===== src/rtl/gpt_pkg.sv =====
// Shared types and defaults for the general-purpose timer slice
// (prescaler + main counter).
package gpt_pkg;

  typedef enum logic [1:0] {
    CMS_EDGE    = 2'b00,
    CMS_CENTER1 = 2'b01,
    CMS_CENTER2 = 2'b10,
    CMS_CENTER3 = 2'b11
  } cms_e;

  localparam logic DIR_UP   = 1'b0;
  localparam logic DIR_DOWN = 1'b1;

  localparam int CNT_WIDTH_DEF = 16;
  localparam int PSC_WIDTH_DEF = 16;

endpackage


===== src/rtl/timer_counter_if.sv =====
// Register-file / prescaler side of the main counter stage.
// Every signal is level-sampled at clk_i; tick_i, ug_i and the uev_o/cen_clr_o outputs are one-cycle pulses (no handshake).
interface timer_counter_if #(
  parameter int CNT_WIDTH = gpt_pkg::CNT_WIDTH_DEF
);
  logic                 cen_i;
  logic                 tick_i;
  logic [CNT_WIDTH-1:0] arr_i;
  logic                 arpe_i;
  logic                 dir_i;
  logic [1:0]           cms_i;
  logic                 opm_i;
  logic                 udis_i;
  logic                 ug_i;
  logic                 uif_clr_i;
  logic [CNT_WIDTH-1:0] cnt_o;
  logic                 dir_o;
  logic                 uev_o;
  logic                 uif_o;
  logic                 cen_clr_o;

  modport master (
    output cen_i, tick_i, arr_i, arpe_i, dir_i, cms_i, opm_i, udis_i, ug_i, uif_clr_i,
    input  cnt_o, dir_o, uev_o, uif_o, cen_clr_o
  );

  modport slave (
    input  cen_i, tick_i, arr_i, arpe_i, dir_i, cms_i, opm_i, udis_i, ug_i, uif_clr_i,
    output cnt_o, dir_o, uev_o, uif_o, cen_clr_o
  );
endinterface


===== src/rtl/timer_counter.sv =====
// Main counter stage of the timer: up/down/center-aligned counting against ARR,
// update event generation, sticky update flag and one-pulse stop request.
module timer_counter
  import gpt_pkg::*;
#(
  parameter int CNT_WIDTH = CNT_WIDTH_DEF
) (
  input  logic               clk_i,
  input  logic               rst_i,
  timer_counter_if.slave     bus
);

  typedef logic [CNT_WIDTH-1:0] cnt_t;
  localparam cnt_t ONE = cnt_t'(1);

  cnt_t cnt_q, cnt_d, arr_shadow_q, arr_eff;
  logic dir_q, dir_d, dir_eff;
  logic center_q, center, step, wrap, uif_q, uev;
  cms_e cms;

  assign cms     = cms_e'(bus.cms_i);
  assign center  = (cms != CMS_EDGE);
  assign step    = bus.cen_i & bus.tick_i;
  assign arr_eff = bus.arpe_i ? arr_shadow_q : bus.arr_i;

  // A step in center mode right after edge mode restarts in the up phase.
  assign dir_eff = center ? (center_q ? dir_q : DIR_UP) : bus.dir_i;

  always_comb begin
    cnt_d = cnt_q;
    dir_d = dir_q;
    wrap  = 1'b0;
    if (bus.ug_i) begin
      cnt_d = (!center && bus.dir_i == DIR_DOWN) ? bus.arr_i : '0;
      dir_d = center ? DIR_UP : bus.dir_i;
    end else if (step) begin
      dir_d = dir_eff;
      if (arr_eff == '0) begin
        cnt_d = '0;
      end else if (dir_eff == DIR_UP) begin
        if (cnt_q >= arr_eff) begin
          wrap = 1'b1;
          if (center) begin
            cnt_d = arr_eff - ONE;
            dir_d = DIR_DOWN;
          end else begin
            cnt_d = '0;
          end
        end else begin
          cnt_d = cnt_q + ONE;
        end
      end else begin
        if (cnt_q == '0) begin
          wrap = 1'b1;
          if (center) begin
            cnt_d = ONE;
            dir_d = DIR_UP;
          end else begin
            cnt_d = arr_eff;
          end
        end else begin
          cnt_d = cnt_q - ONE;
        end
      end
    end
  end

  assign uev           = ~rst_i & (bus.ug_i | (wrap & ~bus.udis_i));
  assign bus.uev_o     = uev;
  assign bus.cen_clr_o = ~rst_i & bus.opm_i & wrap;
  assign bus.cnt_o     = cnt_q;
  assign bus.dir_o     = dir_q;
  assign bus.uif_o     = uif_q;

  always_ff @(posedge clk_i) begin
    if (rst_i) begin
      cnt_q        <= '0;
      dir_q        <= DIR_UP;
      center_q     <= 1'b0;
      arr_shadow_q <= '0;
      uif_q        <= 1'b0;
    end else begin
      cnt_q <= cnt_d;
      dir_q <= dir_d;
      if (bus.ug_i || step) center_q <= center;
      if (uev) arr_shadow_q <= bus.arr_i;
      if (uev) uif_q <= 1'b1;
      else if (bus.uif_clr_i) uif_q <= 1'b0;
    end
  end

endmodule


===== src/flat_wrapper.sv =====
// flat-port wrapper written by rule: the top's interface ports become plain ports
module timer_counter_flat import gpt_pkg::*;
#(
  parameter int CNT_WIDTH = CNT_WIDTH_DEF
)
  (clk_i, rst_i, bus_cen_i, bus_tick_i, bus_arr_i, bus_arpe_i, bus_dir_i, bus_cms_i, bus_opm_i, bus_udis_i, bus_ug_i, bus_uif_clr_i, bus_cnt_o, bus_dir_o, bus_uev_o, bus_uif_o, bus_cen_clr_o);
  timer_counter_if #(.CNT_WIDTH(CNT_WIDTH)) bus_i ();
  input  logic clk_i;
  input  logic rst_i;
  input wire logic [$bits(bus_i.cen_i)-1:0] bus_cen_i;
  input wire logic [$bits(bus_i.tick_i)-1:0] bus_tick_i;
  input wire logic [$bits(bus_i.arr_i)-1:0] bus_arr_i;
  input wire logic [$bits(bus_i.arpe_i)-1:0] bus_arpe_i;
  input wire logic [$bits(bus_i.dir_i)-1:0] bus_dir_i;
  input wire logic [$bits(bus_i.cms_i)-1:0] bus_cms_i;
  input wire logic [$bits(bus_i.opm_i)-1:0] bus_opm_i;
  input wire logic [$bits(bus_i.udis_i)-1:0] bus_udis_i;
  input wire logic [$bits(bus_i.ug_i)-1:0] bus_ug_i;
  input wire logic [$bits(bus_i.uif_clr_i)-1:0] bus_uif_clr_i;
  output wire logic [$bits(bus_i.cnt_o)-1:0] bus_cnt_o;
  output wire logic [$bits(bus_i.dir_o)-1:0] bus_dir_o;
  output wire logic [$bits(bus_i.uev_o)-1:0] bus_uev_o;
  output wire logic [$bits(bus_i.uif_o)-1:0] bus_uif_o;
  output wire logic [$bits(bus_i.cen_clr_o)-1:0] bus_cen_clr_o;
  assign bus_i.cen_i = bus_cen_i;
  assign bus_i.tick_i = bus_tick_i;
  assign bus_i.arr_i = bus_arr_i;
  assign bus_i.arpe_i = bus_arpe_i;
  assign bus_i.dir_i = bus_dir_i;
  assign bus_i.cms_i = bus_cms_i;
  assign bus_i.opm_i = bus_opm_i;
  assign bus_i.udis_i = bus_udis_i;
  assign bus_i.ug_i = bus_ug_i;
  assign bus_i.uif_clr_i = bus_uif_clr_i;
  assign bus_cnt_o = bus_i.cnt_o;
  assign bus_dir_o = bus_i.dir_o;
  assign bus_uev_o = bus_i.uev_o;
  assign bus_uif_o = bus_i.uif_o;
  assign bus_cen_clr_o = bus_i.cen_clr_o;
  timer_counter #(.CNT_WIDTH(CNT_WIDTH)) u_core (.clk_i(clk_i), .rst_i(rst_i), .bus(bus_i));
endmodule

===== config.mk =====
export PLATFORM = ihp-sg13g2
export DESIGN_NAME = timer_counter_flat
export DESIGN_NICKNAME = d
export VERILOG_FILES = /design/src/rtl/gpt_pkg.sv /design/src/rtl/timer_counter_if.sv /design/src/rtl/timer_counter.sv /design/src/flat_wrapper.sv
export SDC_FILE = /design/constraint.sdc
export NUM_CORES = 1
export LEC_CHECK = 0
export ABC_AREA = 1
export BUFFER_PORTS_ARGS = -buffer_cell sg13g2_buf_2
export CORE_AREA = 20 20 154 157
export DETAILED_ROUTE_END_ITERATION = 7
export DIE_AREA = 0 0 174 177
export GPL_TIMING_DRIVEN = 0
export PLACE_DENSITY_LB_ADDON = 0.3
export SLEW_MARGIN = 20
export SYNTH_ARGS = -nofsm -noshare
export SYNTH_HDL_FRONTEND = slang
export SYNTH_SLANG_ARGS = --single-unit

===== constraint.sdc =====
create_clock -name clk_i -period 6.7 [get_ports clk_i]
set_input_delay 0.335 -clock clk_i [delete_from_list [all_inputs] [get_ports clk_i]]
set_output_delay 0.335 -clock clk_i [all_outputs]
set_load 0.005 [all_outputs]

---- After elaboration in Yosys (flattened, before gate mapping) ----
Cells that the tools add are included.
word-level totals
  word-level logic and storage cells ...... 54
  register bits ........................... 35
  output and inout port bits .............. 20
operators by class
  bitwise operators ....................... 8
  order comparisons ....................... 1
  multiplexer cells ....................... 29
  reductions and logical operators ........ 8
  add/sub/neg operators ................... 3
operator list
  kind                                                                   number
  16-bit two-way mux                                                     10
  16-bit zero test                                                       2
  16-bit by 1-bit subtractor with 16-bit output (second input constant)  2
  1-bit two-way mux                                                      19
  16-bit by 1-bit adder with 16-bit output (second input constant)       1
  16-bit greater-or-equal comparator                                     1
  2-bit nonzero test                                                     3
  1-bit AND                                                              5
  1-bit inverter                                                         2
  1-bit logical AND                                                      1
  1-bit zero test                                                        1
  1-bit logical OR                                                       1
  1-bit OR                                                               1

---- Longest topological paths before layout ----
  depth after elaboration ................. 11
  mapped depth ............................ 25
  gate-level depth less buffers ........... 23

---- Worst setup path after synthesis ----
Ideal clock, no wire load.
  path kind ............................... input port to output port
  from .................................... in bus_arpe_i
  to ...................................... out bus_uev_o
  data required time ...................... 6.365 ns
  path buffers ............................ 2
  stages on the path ...................... 19
  path slack .............................. 4.143 ns
  arrival ................................. 2.222 ns
  path through ............................ buf_8 inv_4 nand2_1 nand2_2 nor2_2 nand3_1 nor3_2 nand3_1 nor3_2 nand3_1 nor3_2 nand3_1 nand2_2 nor2_2 nand2_2 nand2_2 buf_8 nand2_2 inv_1
on the way
  word-level cells in the longest chain between the ends .. 10
  elaborated cells on any way between the ends .. 11
  classes of those cells .................. order compare: 1; mux: 6; bitwise: 3; reduce/logical: 1
RTL lines
  what                                RTL line             source
  start, declared                     flat_wrapper.sv:13   input wire logic [$bits(bus_i.arpe_i)-1:0] bus_arpe_i;
  16-bit two-way mux (*)              timer_counter.sv:24  assign arr_eff = bus.arpe_i ? arr_shadow_q : bus.arr_i;
  16-bit greater-or-equal comparator  timer_counter.sv:41  if (cnt_q >= arr_eff) begin
  1-bit two-way mux                   timer_counter.sv:41
  1-bit two-way mux                   timer_counter.sv:40  end else if (dir_eff == DIR_UP) begin
  1-bit two-way mux (*)               timer_counter.sv:38  if (arr_eff == '0) begin
  1-bit two-way mux (*)               timer_counter.sv:36  end else if (step) begin
  1-bit two-way mux (*)               timer_counter.sv:33  if (bus.ug_i) begin
  1-bit AND (*)                       timer_counter.sv:68  assign uev = ~rst_i & (bus.ug_i | (wrap & ~bus.udis_i));
  1-bit OR (*)                        timer_counter.sv:68
  1-bit AND (*)                       timer_counter.sv:68
  end, declared                       flat_wrapper.sv:22   output wire logic [$bits(bus_i.uev_o)-1:0] bus_uev_o;
Every way passes the cells marked *; elsewhere a longest branch is shown, timed or not.

---- Final worst setup path ----
  from .................................... reg u_core.cnt_q[2], in the netlist u_core.bus.cnt_o[2]
  to ...................................... out bus_uev_o
on the way
  word-level cells in the longest chain between the ends .. 9
  elaborated cells on any way between the ends .. 11
  classes of those cells .................. order compare: 1; mux: 6; bitwise: 3; reduce/logical: 1
RTL lines
  what                                                                    RTL line                                  source
  start, declared                                                         timer_counter.sv:16                       cnt_t cnt_q, cnt_d, arr_shadow_q, arr_eff;
  start signal, assigned                                                  timer_counter.sv:83                       cnt_q <= cnt_d;
  16-bit greater-or-equal comparator or 16-bit zero test (tied branches)  timer_counter.sv:41, timer_counter.sv:53
  1-bit two-way mux (on tied branches)                                    timer_counter.sv:41, timer_counter.sv:53
  1-bit two-way mux (*)                                                   timer_counter.sv:40
  1-bit two-way mux (*)                                                   timer_counter.sv:38
  1-bit two-way mux (*)                                                   timer_counter.sv:36
  1-bit two-way mux (*)                                                   timer_counter.sv:33
  1-bit AND (*)                                                           timer_counter.sv:68
  1-bit OR (*)                                                            timer_counter.sv:68
  1-bit AND (*)                                                           timer_counter.sv:68
Marked as above.

==> key figures <==
Detailed routing
  • Metal4 wire len: 748 microns
  • First-pass DRT Iterations: 4
  • Detailed-route DRC error count: 0
  • Routed wire length on Metal3: 6.43 mm
  • Routed len/inst: 23.1 microns
  • Via count: roughly 3800
  • Vias/cell: 5.74
  • WL final: 15.2 mm
  • Initial detailed-routing violation count: 225
  • Wl on Metal2: 7.98 mm
  • Antenna viol nets, final: 0

Die
  • Starting Density: 0.348
  • Die Width: around 170 microns
  • N_taps: 0
  • Die area: about 30000 sq um
  • Core Footprint: 17700 sq um
  • I/O pin count: 48
  • Num rows: 35
  • Die Ht: 177 microns

Finish
  • Fill cells: 1200
  • # nets final: between 600 and 700
  • Area growth syn-to-layout: 16.0%
  • # diodes: 0
  • Share of cells above drive strength 1: 0.153
  • Post-layout util: 0.403

GRT
  • Initial antenna violation count: 0
  • Largest net degree at the start of global routing: 9
  • Global-route wire length before repair: 23.9 mm
  • Grt total ovfl: 0
  • Number of global-route vias before repair: 3720
  • Total global-route track usage: 0.0685

Power and ir drop
  • Max VDD drop: 721 uV
  • Power density cells: 81.3 nW/um^2
  • Switching portion of total power: 0.286
  • Clock power frac: 0.194
  • P_int: 413 uW
  • Seq pwr share: 0.534
  • Comb power frac: 0.272
  • Leak Pwr: around 0.67 uW
  • Sw Pwr: 165 uW

Synthesis
  • Most instantiated cells after synthesis: nand2_1 (88), a21oi_1 (83), inv_1 (65), o21ai_1 (56), nor2_1 (38)
  • Cells after synthesis: 542
  • Netlist Area Pre-Place: 6140 sq um
  • Leading area contributor after synthesis: dfrbpq_1
  • Syn. warnings: 1
  • Synth area leaders: dfrbpq_1 (28%), a21oi_1 (12%), nand2_1 (10%), o21ai_1 (8.3%), inv_1 (5.8%)
  • Top FF cell, synth: dfrbpq_1
  • Register area share after synthesis: 0.279
  • Netlist cell types: 28
  • Top-count cell post-synth: nand2_1
  • #FFs+latches synth: 35
  • Share of the synthesized area in the top cell type: 0.279
  • Mean Syn Cell Area: 11.3 sq um

Clocking
  • H-tree depth: 3
  • Clock buffer depth: 2
  • Clock slew at reported path FFs: 0.05 ns
  • CTS tree: done
  • Post-CTS Setup Inserts: 0
  • Clk Latency, worst-skew pair: 0.24 ns
  • CTS resizes: 0
  • CTS Buf Count: 9
  • Root Driver: buf_4
  • Hold buffer count at cts: 0
  • Clock Sinks: 35

STA
  • Max frequency: ~280 MHz
  • Worst slew margin: 0.865
  • Worst slew pin tran: 0.338 ns
  • Max-fanout violation count: 0
  • Crit share post-route: 0.542
  • Final WS setup: 3.07 ns
  • Max-slew violation count: 0
  • Setup Skew: 0.00842 ns
  • # setup viols final: 0
  • Final period demand of the worst path: 3.63 ns
  • Setup TNS: 0 ns
  • Final Hold Viols: 0
  • RSZ-0062 raised after global routing: false

Place
  • Hpwl dp: 12.5 mm
  • Dpl ws: 3.31 ns
  • I/O Buffers: 46
  • Final Wtd Congestion: 0.513

Critical path
  • Worst path most repeated cell: nand3_1
  • Top Family by Delay on Critical Path: simple AND/OR/NAND/NOR gates
  • Crit path cell chain: inv_1 > nand3_1 > nor3_2 > nand3_1 > nor3_1 > nand3_1 > nor3_1 > nand3_1 > buf_2 > a21oi_1 > nand2_1 > nor2_2 > nand2_2 > nand2_2 > buf_8 > buf_1 > nand2_2 > inv_1 > buf_2
  • Worst Path Required: between 6 and 7 ns
  • Worst Setup Start Kind: flop
  • CP max-delay cell: nor3_1
  • Max stage delay on crit path: between 0.2 and 0.3 ns
  • CP max FO: 8
  • CP bufs+invs: 6
  • Critical Path AT: roughly 3.3 ns
  • Worst Setup Path Type: flop to output pin
  • FF-to-FF setup slack: about 3.6 ns
  • CP Capture Type: output pin

Outcome
  • Status: complete, no violations

Run
  • # Max-Cap Violations: 0

Worst hold path
  • Hold crit path type: primary input to flop
[cell type report]
type | instances | area [sq um] | share of cell area
inverter | 66 | 365 | 0.0512
timing repair buffer | 68 | 577 | 0.0810
clock inverter | 5 | 27.2 | 0.00382
sequential | 35 | 1710 | 0.241
buffer | 30 | 254 | 0.0357
clock buffer | 9 | 131 | 0.0183
multi-input combinational | 410 | 3800 | 0.534
tie | 35 | 254 | 0.0357
[power groups by stage]
stage          logic (uW)  clock network, uW  registers [uW]
3_3_place_gp          149                  0             312
3_5_place_dp          156                  0             313
5_1_grt               177                125             311
6_report              158                112             309
2_1_floorplan         108                  0             310
4_1_cts               156                116             309
[path summary, 6_finish.rpt]
check        cells past startpoint                       to           startpoint
max reg2reg                     19  u_core.arr_shadow_q[13]  u_core.bus.cnt_o[2]
min                              2         u_core.bus.uif_o        bus_uif_clr_i
max                             19                bus_uev_o  u_core.bus.cnt_o[2]
min reg2reg                      2         u_core.bus.uif_o     u_core.bus.uif_o
[kinds of logic (layout without fill, tap and decap cells)]
family / count (synthesis) / in the layout / share of synthesized area
AOI/OAI and AO/OA: 150 / 150 / 0.225
DFF: 35 / 35 / 0.279
other: 1 / 35 / 0.00118
buffers and inverters: 96 / 178 / 0.101
xor gates and xnor gates: 17 / 17 / 0.0402
and+or+nand+nor: 243 / 243 / 0.353
[placed cells by master, fill, tap and decap left out, types with 18 or more instances in the layout]
| master | n |
|---|---|
| a21oi_1 | 83 |
| inv_1 | 70 |
| nand3b_1 | 18 |
| tiehi | 35 |
| buf_1 | 48 |
| nor2_1 | 38 |
| dfrbpq_1 | 35 |
| o21ai_1 | 56 |
| nand2_1 | 88 |
| nand2_2 | 25 |
| nand3_1 | 18 |
| buf_2 | 48 |
[state kept, by name, indices dropped and copies added, names as in the netlist]
signal	cells
u_core.center_q	1
u_core.bus.dir_o	1
u_core.bus.uif_o	1
u_core.arr_shadow_q	16
u_core.bus.cnt_o	16
[per-stage QoR]
stage	hold WS (ns)	total power, uW	instances	cell area, sq um
final	0.243	579	658	7120
after global routing	0.213	612	658	7120
after CTS	0.233	581	658	7120
after detailed placement	0.295	468	644	6960
after global placement	0.291	461	622	6800
after floorplan	0.285	419	576	6390
[per-layer routing]
layer,GRT usage,share of wire
Metal2,0.183,0.53
Metal3,0.101,0.42
Metal4,0.00120,0.049
Metal5,0,0
Power figures use the tool's default switching activity.
